[src/rtl/pulse_decoder.sv]
// ---------------------------------------------------------------------------
// pulse_decoder
//
// Watches the two lines coming out of a pulse generator and summarises each
// burst. A burst is the span in which the level line L is high; every rising
// edge of P seen while L is high counts as one pulse. When L drops, the
// decoder strobes done and presents the pulse count, whether the burst held
// several pulses, and (optionally) the spacing of the last two pulses.
//
// Optional feature macro:
//   PULSE_DECODER_PERIOD_EN  - when defined, builds an interval counter and
//                              reports the spacing of the last two pulses on
//                              period; when undefined, period is tied to 0.
//
// Parameters:
//   CNT_W   width of count and period (legal 2..16)
//
// Ports:
//   clk     in   rising-edge clock
//   reset   in   synchronous, active-high reset
//   P       in   pulse line (one-cycle-high pulses)
//   L       in   burst-level line (high for the whole burst)
//   active  out  high while the registered state is BURST
//   done    out  one-cycle strobe, burst finished; count/multi/period valid
//   count   out  pulses in the last completed burst (saturating)
//   multi   out  last completed burst held two or more pulses
//   period  out  cycles between the last two pulses of the last burst
//   err     out  one-cycle strobe: P high with L low, or P high twice in a row
// ---------------------------------------------------------------------------
module pulse_decoder #(
    parameter int CNT_W = 8
) (
    input  logic             clk,
    input  logic             reset,
    input  logic             P,
    input  logic             L,
    output logic             active,
    output logic             done,
    output logic [CNT_W-1:0] count,
    output logic             multi,
    output logic [CNT_W-1:0] period,
    output logic             err
);

    typedef enum logic {
        IDLE  = 1'b0,
        BURST = 1'b1
    } state_t;

    localparam logic [CNT_W-1:0] CNT_MAX = '1;
    localparam logic [CNT_W-1:0] CNT_ONE = CNT_W'(1);
    localparam logic [CNT_W-1:0] CNT_TWO = CNT_W'(2);

    state_t           state;
    state_t           state_d;
    logic             burst_start;
    logic             burst_end;
    logic             pulse;
    logic             err_d;
    logic             p_prev;
    logic [CNT_W-1:0] pulse_cnt;

    // State register. Reset wins over everything, including a burst in
    // progress, so an aborted burst never produces a done strobe.
    always_ff @(posedge clk) begin
        if (reset) begin
            state <= IDLE;
        end else begin
            state <= state_d;
        end
    end

    // Next-state logic plus the single-cycle events derived from the sampled
    // inputs. The state simply follows L, so back-to-back bursts separated by
    // one low sample still produce an IDLE visit and therefore their own done.
    always_comb begin
        state_d     = state;
        burst_start = 1'b0;
        burst_end   = 1'b0;
        case (state)
            IDLE: begin
                if (L) begin
                    state_d     = BURST;
                    burst_start = 1'b1;
                end
            end
            BURST: begin
                if (!L) begin
                    state_d   = IDLE;
                    burst_end = 1'b1;
                end
            end
            default: state_d = IDLE;
        endcase
        // A pulse is a rising edge of P qualified by L; it can land on the
        // very edge that opens the burst.
        pulse = P && !p_prev && L;
        // A high P is illegal outside a burst, and P must never be high on
        // two consecutive samples. Neither case ever forms a pulse, so an
        // error cannot disturb the count.
        err_d = P && (!L || p_prev);
    end

    assign active = (state == BURST);

    // Pulse history and the running pulse count. The count is cleared on
    // the edge that opens a burst, then a pulse on that same edge is added.
    always_ff @(posedge clk) begin
        if (reset) begin
            p_prev    <= 1'b0;
            pulse_cnt <= '0;
        end else begin
            p_prev <= P;
            if (burst_start) begin
                pulse_cnt <= pulse ? CNT_ONE : '0;
            end else if (pulse && (pulse_cnt != CNT_MAX)) begin
                pulse_cnt <= pulse_cnt + CNT_ONE;
            end
        end
    end

    // Result registers and strobes. count/multi hold between done strobes;
    // done and err are pure one-cycle strobes.
    always_ff @(posedge clk) begin
        if (reset) begin
            done  <= 1'b0;
            err   <= 1'b0;
            count <= '0;
            multi <= 1'b0;
        end else begin
            done <= burst_end;
            err  <= err_d;
            if (burst_end) begin
                count <= pulse_cnt;
                multi <= (pulse_cnt >= CNT_TWO);
            end
        end
    end

`ifdef PULSE_DECODER_PERIOD_EN
    logic [CNT_W-1:0] ivl_cnt;
    logic [CNT_W-1:0] last_ivl;

    // Interval measurement. ivl_cnt counts edges since the most recent
    // pulse (restarting at 1 on each pulse, saturating). At every pulse the
    // elapsed interval is captured into last_ivl, so at the end of the burst
    // last_ivl holds the spacing of the final two pulses. The value captured
    // on the first pulse of a burst is meaningless but is always overwritten
    // by a second pulse, and period is forced to 0 when fewer than two
    // pulses were seen.
    always_ff @(posedge clk) begin
        if (reset) begin
            ivl_cnt  <= '0;
            last_ivl <= '0;
            period   <= '0;
        end else begin
            if (burst_start) begin
                ivl_cnt  <= pulse ? CNT_ONE : '0;
                last_ivl <= '0;
            end else if (state == BURST) begin
                if (pulse) begin
                    last_ivl <= ivl_cnt;
                    ivl_cnt  <= CNT_ONE;
                end else if (ivl_cnt != CNT_MAX) begin
                    ivl_cnt <= ivl_cnt + CNT_ONE;
                end
            end
            if (burst_end) begin
                period <= (pulse_cnt >= CNT_TWO) ? last_ivl : '0;
            end
        end
    end
`else
    assign period = '0;
`endif

endmodule
[config.mk]
export PLATFORM = asap7
export DESIGN_NAME = pulse_decoder
export DESIGN_NICKNAME = d
export VERILOG_FILES = /design/src/rtl/pulse_decoder.sv
export SDC_FILE = /design/constraint.sdc
export NUM_CORES = 1
export LEC_CHECK = 0
export BUFFER_PORTS_ARGS = -buffer_cell BUFx2_ASAP7_75t_R
export CAP_MARGIN = 10
export CELL_PAD_IN_SITES_DETAIL_PLACEMENT = 1
export CELL_PAD_IN_SITES_GLOBAL_PLACEMENT = 1
export CORE_MARGIN = 1
export CORE_UTILIZATION = 34
export CORNER = TC
export CTS_CLUSTER_SIZE = 25
export DETAILED_ROUTE_END_ITERATION = 8
export HOLD_SLACK_MARGIN = 10.0
export PLACE_DENSITY = 0.79
export SLEW_MARGIN = 20
export SYNTH_ARGS = -nofsm -noshare
export SYNTH_HDL_FRONTEND = slang
export SYNTH_SLANG_ARGS = --single-unit
[constraint.sdc]
# times in ps, capacitances in fF
create_clock -name clk -period 430 [get_ports clk]
set_input_delay 86 -clock clk [delete_from_list [all_inputs] [get_ports clk]]
set_output_delay 86 -clock clk [all_outputs]
set_load 5 [all_outputs]
Yosys cells after proc, flatten, opt, wreduce, memory -nomap -nowiden --
Index checks and enable logic that the tools add are counted.
Word-level totals: output and inout bits 20, flip-flop bits (word level) 21, ROM bits 0, memory bits (writable) 0, latch bits 0, memories 0, input bits 4, logic and storage cells 25
Operators by class: multipliers 0, bitwise gates (word level) 0, shift operators 0, reduce and logical (&&, ||, !) cells 8, $lt $le $gt $ge 1, add/subtract/negate cells 1, div/mod/pow operators 0, equal/unequal tests 1, multiplexer cells 7
Operator list (count):
- 8-bit 2-to-1 mux | 2
- 8-bit by 1-bit adder with 8-bit output (second input constant) | 1
- 8-bit by 2-bit greater-or-equal comparator with 1-bit output (second input constant) | 1
- 8-bit != test (second input constant) | 1
- 1-bit 2-to-1 mux | 5
- 1-bit logical AND | 4
- 1-bit logical NOT | 2
- 2-bit nonzero test | 1
- 1-bit logical OR | 1

Longest topological paths before layout --
Gate-level depths: netlist (run 1).
depth after elaboration 6, gate-level depth with buffers 6, mapped depth without buffers 4

Worst setup path before layout (run 1) --
No wires, ideal clock.
path kind input -> register, start point input port L, end point register pulse_cnt[1], arrival time 222.2 ps, stages on the path 6, library setup time 20.2 ps, path slack 187.7 ps, path through BUFx2 AND3x1 OAI21x1 BUFx6f OAI21x1 OA211x2
On the way: cells in the longest elaborated chain, start to end 3, elaborated cells on any way between the ends 6, those cells by class 3 x mux; 3 x reduce/logical
Ends and longest elaborated chain:
- start, declared | line 36 | input logic L,
- 1-bit 2-to-1 mux / 1-bit logical AND (equally long branches) | line 82, 97
- 1-bit 2-to-1 mux / 1-bit logical AND (equally long branches) | line 80, 116
- 8-bit 2-to-1 mux / 2-bit nonzero test (equally long branches)
- end signal, assigned | line 115 | pulse_cnt <= pulse ? CNT_ONE : '0;
- end signal, assigned | line 117 | pulse_cnt <= pulse_cnt + CNT_ONE;
- end, declared | line 61 | logic [CNT_W-1:0] pulse_cnt;
Parallel ways exist; a longest one is shown, timed or not. A chain may end at the register's enable or synchronous reset.

Worst setup path after layout (run 1) --
start point register pulse_cnt[1], end point register pulse_cnt[6]
On the way: cells in the longest elaborated chain, start to end 3, elaborated cells on any way between the ends 6, those cells by class 1 x add/sub; 1 x eq/ne; 2 x mux; 2 x reduce/logical
Ends and longest elaborated chain:
- 8-bit by 1-bit adder with 8-bit output / 8-bit != test (equally long branches) | line 117, 116
- 8-bit 2-to-1 mux / 1-bit logical AND (equally long branches) | line 116 | end else if (pulse && (pulse_cnt != CNT_MAX)) begin
- 8-bit 2-to-1 mux / 2-bit nonzero test (equally long branches)
Parallel ways exist; a longest one is shown, timed or not. The select of a mux whose other input is x is not followed.

==> summary.md, run 1 <==
| Metric | Value |
|---|---|
| Outcome | complete, no violations |
| CP Class | flop to flop |
| Port bufs | 15 |
| Initial core utilization | 0.363 |
| Setup crit end kind | flop |
| Drt drc | 0 |
| Synthesized area | 13.4 um^2 |
| Final Core Density | 0.418 |
| Hold Buf Count CTS | 0 |
| Row cnt | 22 |
| Largest family of logic cells by synthesized area | simple AND/OR/NAND/NOR gates |
| Number of I/O pins | 24 |
| Tightest Pin Transition | 93.5 ps |
| Fill cell count | 245 |
| Pins Over Slew Limit | 0 |
| Hold path startpoint | P |
| Cts bufs inserted | 3 |
| Max rail drop VDD | 1.27 mV |
| Simple-Gate Fraction of Synth Area | 0.213 |
| Max Cap Viol | 0 |
| Hold crit path type | input port to flop |
| R2r startpoint | pulse_cnt[1]$_SDFFE_PP0P_ |
| Comb power frac | 0.144 |
| Share of layout cells above drive strength 1 | 0.356 |
| Post-synthesis area per instance | 0.129 um^2 |
| FMAX | 3910 MHz |
| Final Hold Vio Count | 0 |
| Reg clk slew, reported paths | 36 ps |
| Antenna Cells | 0 |
| Final nets | 123 |
| Slowest Stage Delay on Critical Path | 76 ps |
| Clk_skew | 4.08 ps |
| Via count | 885 |
| CP Data Arrival Time | 291 ps |
| Seq/Total Area, Yosys | 0.457 |
| Post-CTS setup buffer count | 0 |
| Number of global-route vias before repair | 884 |
| Reg power frac | 0.594 |
| Sw Ratio | 0.278 |
| Routed wire length | 210 um |
| Leak | 13.0 nW |
| Final period util | 0.595 |
| Avg WL per Cell | 1.30 um |
| Tot GR Track Use | 0.0406 |
| Pint | 73.7 uW |
| Core area | 36.9 um^2 |
| Critical Path RT | 465 ps |
| Post-route minimum period | 256 ps |
| Full die area | 68.5 um^2 |
| Worst R2R Path Depth | 4 |
| Placer congestion estimate | 0.460 |
| Most frequent cells in the layout | 21 x DFFHQNx1, 19 x BUFx2, 15 x INVx1 |
| CTS resizes | 0 |
| Die X | 8.28 um |
| Post-detail-place hpwl | 168 um |
| Commonest non-fill, non-tap cell in the layout | DFFHQNx1 |
| P_sw | 28.3 uW |
| Post-Synthesis Cells | 104 |
| Worst setup SP type | flop |
| Setup-failing EPs final | 0 |
| M2 wire length | 84 um |
| Yosys warnings | 1 |
| Hold_ws | 52.8 ps |
| Clk Latency, worst-skew pair | 47 ps |
| Final ANT Viol Nets | 0 |
| Pin count of the biggest net entering global routing | 20 |
| Die Ht | 8.28 um |
| GRT overflow | 0 |
| Syn-to-layout area delta | 15.1% |
| Capture point of the worst reg-to-reg path | pulse_cnt[6]$_SDFFE_PP0P_ |
| Highest-delay cell along the critical path | DFFHQNx1 |
| Reg2Reg Setup Slack | 174 ps |
| Via-to-Cell Ratio | 5.46 |
| Adder-Cell Fraction of Synth Area | 0 |
| PD cells | 6610 nW/um^2 |
| CTS tree | built |
| Hold Path Stages | 2 |
| Yosys cell types | 19 |
| Post-synthesis xor/xnor area fraction | 0 |
| Max_slew headroom | 0.708 |
| Min-Delay Endpoint | err$_SDFF_PP0_ |
| Clock network fraction of design power | 0.262 |
| Clk root buf | BUFx2 |
| Drt pass-1 iters | 4 |
| CTS sink count | 21 |
| Routed M4 length | 10 um |
| CTS Buffer Depth | 2 |
| Initial drt markers | 4 |
| Yosys reg bits | 21 |
| CP cell instances | OR4x2 -> OAI21x1 -> OR3x1 -> AND3x1 |
| Compound-gate portion of the synthesized area | 0.207 |
| Setup Total Neg Slack | 0 ps |
| RSZ-0062 raised after global routing | no |
| CTS H-tree depth | 1 |
| First-pass GRT wire length | 356 um |
| Routed wl M3 | 101 um |
| Crit path max fanout | 12 |
[cells in the mapped netlist]
master / n / area [um^2]
OA211x2: 14 / 1.63
NAND2x1: 11 / 0.962
OAI21x1: 7 / 0.816
AND4x2: 1 / 0.117
INVx1: 15 / 0.656
BUFx6f: 1 / 0.146
AND4x1: 1 / 0.102
OR4x2: 1 / 0.117
OR3x1: 5 / 0.437
AND2x2: 3 / 0.262
AND3x1: 4 / 0.350
BUFx2: 11 / 0.802
OR2x2: 3 / 0.262
AOI21x1: 2 / 0.233
DFFHQNx1: 21 / 6.12
TIELOx1: 1 / 0.0437
OR4x1: 1 / 0.102
AO21x1: 1 / 0.0875
NOR2x2: 1 / 0.146
[critical path: cells and delay by family (launching register included)]
kind,cells,cell delay [ps]
AND/OR/NAND/NOR,3,117
flip-flops,1,76
AO/OA/AOI/OAI,1,52
[routing by layer]
metal,global-route usage,part of all wire
M7,0,0
M6,0,0
M5,0.0258,0.067
M4,0.00983,0.048
M3,0.0815,0.48
M2,0.0811,0.40
[per-stage QoR]
stage          setup WS [ps]  total power, mW  instance area, um^2  cells
6_report                 174            0.102                 15.4    162
5_1_grt                  164            0.105                 15.4    162
4_1_cts                  173            0.102                 15.4    162
3_5_place_dp             174           0.0780                 15.1    158
2_1_floorplan            188           0.0768                 13.7    111
3_3_place_gp             177           0.0777                 15.1    158
[area by class of cell]
class	instances	area [um^2]	share of cell area
tie	8	0.350	0.0227
clock buffer	4	0.292	0.0189
multi-input combinational	55	5.63	0.365
sequential	21	6.12	0.397
tap	44	1.28	0.0832
timing repair buffer	15	1.09	0.0709
inverter	15	0.656	0.0425
[worst max-delay path by stage]
stage                     cells after the start                       from                        end  slack (ps)
final                                         4  pulse_cnt[1]$_SDFFE_PP0P_  pulse_cnt[6]$_SDFFE_PP0P_         174
after global routing                          4  pulse_cnt[1]$_SDFFE_PP0P_  pulse_cnt[6]$_SDFFE_PP0P_         164
after CTS                                     4  pulse_cnt[1]$_SDFFE_PP0P_  pulse_cnt[6]$_SDFFE_PP0P_         173
after detailed placement                      5                          L  pulse_cnt[5]$_SDFFE_PP0P_         174
after global placement                        5                          L  pulse_cnt[5]$_SDFFE_PP0P_         177
after floorplan                               6                          L  pulse_cnt[1]$_SDFFE_PP0P_         188
[cell families (layout without fill, tap and decap cells)]
| logic type | after synthesis | in the layout |
|---|---|---|
| AOI/OAI and AO/OA | 24 | 24 |
| and+or+nand+nor | 31 | 31 |
| buffers and inverters | 27 | 34 |
| DFF | 21 | 21 |
| other | 1 | 8 |
[power groups by stage]
stage                     combinational (mW)  sequential, mW  clock (mW)
after floorplan                       0.0137          0.0631           0
after global placement                0.0146          0.0632           0
after detailed placement              0.0147          0.0632           0
after CTS                             0.0148          0.0606      0.0270
after global routing                  0.0154          0.0607      0.0285
final                                 0.0147          0.0606      0.0267
[state kept, by name (all words and copies together) (netlist names)]
register and flops:
done 1, active 1, err 1, pulse_cnt 8, multi 1, p_prev 1, count 8
No activity file was read; power rests on OpenSTA's default activity.
==> run 2, diff against run 1 <==
- PLACE_DENSITY: 0.79 -> 0.81
- clock period: 430 -> 230 ps (I/O delays scaled with it)
==> run 2 against run 1 <==
  * Critical path depth increased by 1
  * First-iteration DRC count increased to 4.5 times the previous value
  * Sequential power rose by 86%
  * Largest cell class unchanged
  * Largest power group unchanged
==> summary.md, run 2 (same netlist as run 1, synthesis figures left out) <==
| Metric | Value |
|---|---|
| Outcome | complete, no violations |
| Drt drc | 0 |
| Share of layout cells above drive strength 1 | 0.415 |
| Worst setup SP type | flop |
| DP Area | 16.1 um^2 |
| CP Class | flop to flop |
| Reg2Reg Setup Slack | 9 ps |
| Capture point of the worst reg-to-reg path | pulse_cnt[3]$_SDFFE_PP0P_ |
| Die X | 8.28 um |
| Placer congestion estimate | 0.458 |
| Row cnt | 22 |
| Hold crit path type | input port to flop |
| R2r startpoint | pulse_cnt[3]$_SDFFE_PP0P_ |
| Max rail drop VDD | 2.78 mV |
| Commonest non-fill, non-tap cell in the layout | DFFHQNx1 |
| Max Cap Viol | 0 |
| Tot GR Track Use | 0.0437 |
| Via-to-Cell Ratio | 5.26 |
| Most frequent cells in the layout | 21 x DFFHQNx1, 18 x BUFx2, 15 x INVx1 |
| CTS H-tree depth | 1 |
| Setup-failing EPs final | 0 |
| Hold Buf Count CTS | 0 |
| Source of the critical timing path | pulse_cnt[3]$_SDFFE_PP0P_ |
| Final cell count without fillers | 174 |
| Port bufs | 15 |
| Routed wire length | 226 um |
| Setup WS pre-CTS | 5.48 ps |
| Max_slew headroom | 0.758 |
| Number of global-route vias before repair | 941 |
| Reg clk slew, reported paths | 37 ps |
| Clk Latency, worst-skew pair | 47 ps |
| Largest regs | count x8, pulse_cnt x8 |
| CTS tree | built |
| Via count | 916 |
| Pins Over Slew Limit | 0 |
| Cts bufs inserted | 3 |
| Crit path max fanout | 8 |
| Initial core utilization | 0.363 |
| RSZ-0062 raised after global routing | no |
| Placed Instances | 169 |
| Worst R2R Path Depth | 5 |
| CP Data Arrival Time | 271 ps |
| Post-detail-place hpwl | 184 um |
| Drt pass-1 iters | 2 |
| Antenna Cells | 0 |
| Tightest Pin Transition | 77.5 ps |
| Full die area | 68.5 um^2 |
| FMAX | 4520 MHz |
| Crit path setup slack, layout | 8.99 ps |
| Core area | 36.9 um^2 |
| Design area | 16.6 um^2 |
| Avg WL per Cell | 1.30 um |
| Clk root buf | BUFx2 |
| Final nets | 135 |
| GRT overflow | 0 |
| Pin count of the biggest net entering global routing | 16 |
| Critical Path RT | 280 ps |
| Initial drt markers | 18 |
| Final ANT Viol Nets | 0 |
| Setup Total Neg Slack | 0 ps |
| Die Ht | 8.28 um |
| Worst setup endpoint | pulse_cnt[3]$_SDFFE_PP0P_ |
| Hold Path Stages | 2 |
| CTS Buffer Depth | 2 |
| Leak | 15.4 nW |
| CTS sink count | 21 |
| Syn-to-layout area delta | 23.9% |
| Number of I/O pins | 24 |
| PD cells | 12500 nW/um^2 |
| Final Hold Vio Count | 0 |
| Clk_skew | 4.07 ps |
| Setup crit end kind | flop |
| First-pass GRT wire length | 384 um |
| Final period util | 0.961 |
| Final Core Density | 0.450 |
| Post-route minimum period | 221 ps |
run 2: changes by cell type in the layout (fill, tap and decap cells not counted):
cell	before	now
BUFx3	0	12
BUFx10	0	1
BUFx2	19	18
run 2: layout make-up:
class,instances,area [um^2]
Tap cell,44,1.28
Clock buffer,4,0.423
Fill cell,250,20.3
Sequential cell,21,6.12
Timing Repair Buffer,27,2.14
Tie cell,8,0.350
Multi-Input combinational cell,55,5.63
Inverter,15,0.656
run 2: timing repair:
item / 4_1_cts / 5_1_grt
setup buffers: 0 / 1
endpoints found under the setup margin: 0 / 4
gates resized for setup: 0 / 0
endpoints found under the hold margin: 0 / 0
run 2: metrics by stage:
step | hold slack, ps | total power [mW]
CTS | 11.5 | 0.208
floorplan | 47.9 | 0.144
finish | 12.2 | 0.208
detailed placement | 67.9 | 0.147
global placement | 66.3 | 0.147
global route | 10.1 | 0.213
run 2: worst min-delay path by stage:
| stage | startpoint | slack, ps | end |
|---|---|---|---|
| 3_5_place_dp | p_prev$_SDFF_PP0_ | 68 | err$_SDFF_PP0_ |
| 2_1_floorplan | P | 48 | err$_SDFF_PP0_ |
| 3_3_place_gp | p_prev$_SDFF_PP0_ | 66 | err$_SDFF_PP0_ |
| 5_1_grt | P | 10 | err$_SDFF_PP0_ |
| 6_report | P | 12 | err$_SDFF_PP0_ |
| 4_1_cts | P | 12 | err$_SDFF_PP0_ |
run 2: critical path, stage by stage (launching register included):
cell and delay (ps):
DFFHQNx1 60, OR4x2 57, OAI21x1 26, BUFx3 33, OAI21x1 11, OA211x2 35
run 2: power breakdown:
| part | switching, mW | internal (mW) | leakage [nW] | total (mW) |
|---|---|---|---|---|
| logic | 0.0197 | 0.0102 | 10.2 | 0.0299 |
| registers | 0.00159 | 0.111 | 4.66 | 0.113 |
| clock network | 0.0334 | 0.0317 | 0.512 | 0.0651 |
run 2: routing by layer:
metal  global-route usage  wire, um
M4                0.00983        13
M6                      0         0
M7                      0         0
M3                 0.0984       115
M2                 0.0815        86
M5                 0.0206        11
==> run 3, diff against run 2 <==
- CELL_PAD_IN_SITES_DETAIL_PLACEMENT: 1 -> not set
- CELL_PAD_IN_SITES_GLOBAL_PLACEMENT: 1 -> not set
- PLACE_DENSITY: 0.81 -> 0.69
- clock period: 230 -> 191 ps (I/O delays scaled with it)
==> run 3 against run 2 <==
  * Clock skew grew 1.7 ps
  * Global-route usage grew 0.23 points
  * The flow now finishes with violations (negative setup slack)
  * Highest routed layer unchanged
  * Sequential power grew 20%
==> summary.md, run 3 (same netlist as run 1, synthesis figures left out) <==
| Metric | Value |
|---|---|
| Outcome | finished with violations |
| Violated checks | negative setup slack |
| Most frequent cells in the layout | 21 x DFFHQNx1, 19 x BUFx3, 18 x BUFx2 |
| RSZ-0062 raised after global routing | yes |
| Commonest non-fill, non-tap cell in the layout | DFFHQNx1 |
| Share of layout cells above drive strength 1 | 0.453 |
| Hold Buf Count CTS | 0 |
| CTS H-tree depth | 1 |
| Placed Instances | 171 |
| Port bufs | 15 |
| Drt pass-1 iters | 2 |
| Final ANT Viol Nets | 0 |
| Post-detail-place hpwl | 176 um |
| Tot GR Track Use | 0.0459 |
| CTS Buffer Depth | 2 |
| Final cell count without fillers | 183 |
| Hold crit path type | input port to flop |
| CTS sink count | 21 |
| Syn-to-layout area delta | 30.7% |
| Tightest Pin Transition | 73.9 ps |
| Critical Path RT | 239 ps |
| Via-to-Cell Ratio | 5.29 |
| DP Area | 16.4 um^2 |
| Via count | 968 |
| Design area | 17.5 um^2 |
| Final period util | 1.10 |
| CP Class | flop to flop |
| Full die area | 68.5 um^2 |
| Worst path most repeated cell | OAI21x1 |
| CP cell instances | OR4x2 -> OAI21x1 -> BUFx6f -> OAI21x1 -> OA211x2 |
| Row cnt | 22 |
| Leak | 17.4 nW |
| Clk_skew | 5.78 ps |
| Die Ht | 8.28 um |
| Crit path max fanout | 5 |
| FMAX | 4740 MHz |
| Post-route minimum period | 211 ps |
| CP Data Arrival Time | 259 ps |
| Number of global-route vias before repair | 974 |
| Final nets | 144 |
| Final Core Density | 0.475 |
| Pin count of the biggest net entering global routing | 19 |
| Initial drt markers | 21 |
| Worst setup SP type | flop |
| Largest regs | count x8, pulse_cnt x8 |
| Max rail drop VDD | 4.27 mV |
| M2 wire length | 86 um |
| Drt drc | 0 |
| Max_slew headroom | 0.769 |
| Slowest Stage Delay on Critical Path | 60 ps |
| Routed M4 length | 19 um |
| Pins Over Slew Limit | 0 |
| Die X | 8.28 um |
| First-pass GRT wire length | 406 um |
| Core area | 36.9 um^2 |
| CTS tree | built |
| Initial core utilization | 0.363 |
| Placer congestion estimate | 0.468 |
| GRT overflow | 0 |
| Reg clk slew, reported paths | 39 ps |
| Number of I/O pins | 24 |
| Setup-failing EPs final | 8 |
| Setup crit end kind | flop |
| Final Hold Vio Count | 0 |
| Avg WL per Cell | 1.23 um |
| Cts bufs inserted | 3 |
| Highest-delay cell along the critical path | DFFHQNx1 |
| Crit path setup slack, layout | -20.0 ps |
| PD cells | 14300 nW/um^2 |
| Routed wire length | 226 um |
| Antenna Cells | 0 |
| Max Cap Viol | 0 |
| Clk root buf | BUFx2 |
| Routed wl M3 | 110 um |
| Clk Latency, worst-skew pair | 47 ps |
## run 3: final timing paths
check	depth (start not counted)	slack [ps]	startpoint	endpoint
hold / removal	3	18	P	err$_SDFF_PP0_
setup reg to reg	5	-20	pulse_cnt[3]$_SDFFE_PP0P_	pulse_cnt[1]$_SDFFE_PP0P_
setup / recovery	5	-20	pulse_cnt[3]$_SDFFE_PP0P_	pulse_cnt[1]$_SDFFE_PP0P_
hold reg to reg	2	66	p_prev$_SDFF_PP0_	err$_SDFF_PP0_
## run 3: where the power goes
part           leakage [nW]  internal [mW]  switching, mW  total, mW
registers              4.66          0.134        0.00188      0.136
logic                  12.3         0.0132         0.0240     0.0373
clock network         0.512         0.0382         0.0398     0.0780
## run 3: layer usage
layer	GRT usage	part of all wire	vias up
M5	0.0200	0.044	0
M1	-	-	400
M7	0	0	-
M2	0.0913	0.38	516
M6	0	0	0
M4	0.0135	0.084	10
M3	0.0975	0.49	42
## run 3: stage by stage
step | setup WS [ps] | setup TNS, ps | total power, mW | hold WS, ps
after floorplan | -33.1 | -223 | 0.173 | 40.1
after global placement | -17.4 | -102 | 0.179 | 66.2
after detailed placement | -22.0 | -131 | 0.179 | 68.8
after CTS | -19.6 | -135 | 0.252 | 18.0
after global routing | -24.7 | -175 | 0.257 | 18.9
final | -20.0 | -132 | 0.251 | 18.3
## run 3: final cells by class
class / instances / area (um^2)
Inverter: 15 / 0.656
Sequential cell: 21 / 6.12
Tap cell: 44 / 1.28
Clock buffer: 4 / 0.423
Timing Repair Buffer: 36 / 3.05
Multi-Input combinational cell: 55 / 5.63
Fill cell: 198 / 19.4
Tie cell: 8 / 0.350
## run 3: worst max-delay path, delay by kind of cell (launching register included)
kind	cells	cell delay (ps)
buffers and inverters	1	27
flip-flops	1	60
AND/OR/NAND/NOR	1	53
AO/OA/AOI/OAI	3	73
## run 3: timing repair
action / 4_1_cts / 5_1_grt
setup buffers: 8 / 0
endpoints found under the setup margin: 9 / 9
pin swaps: 6 / 3
cloned: 1 / 0
hold endpoints to repair: 0 / 0
gates resized for setup: 1 / 0
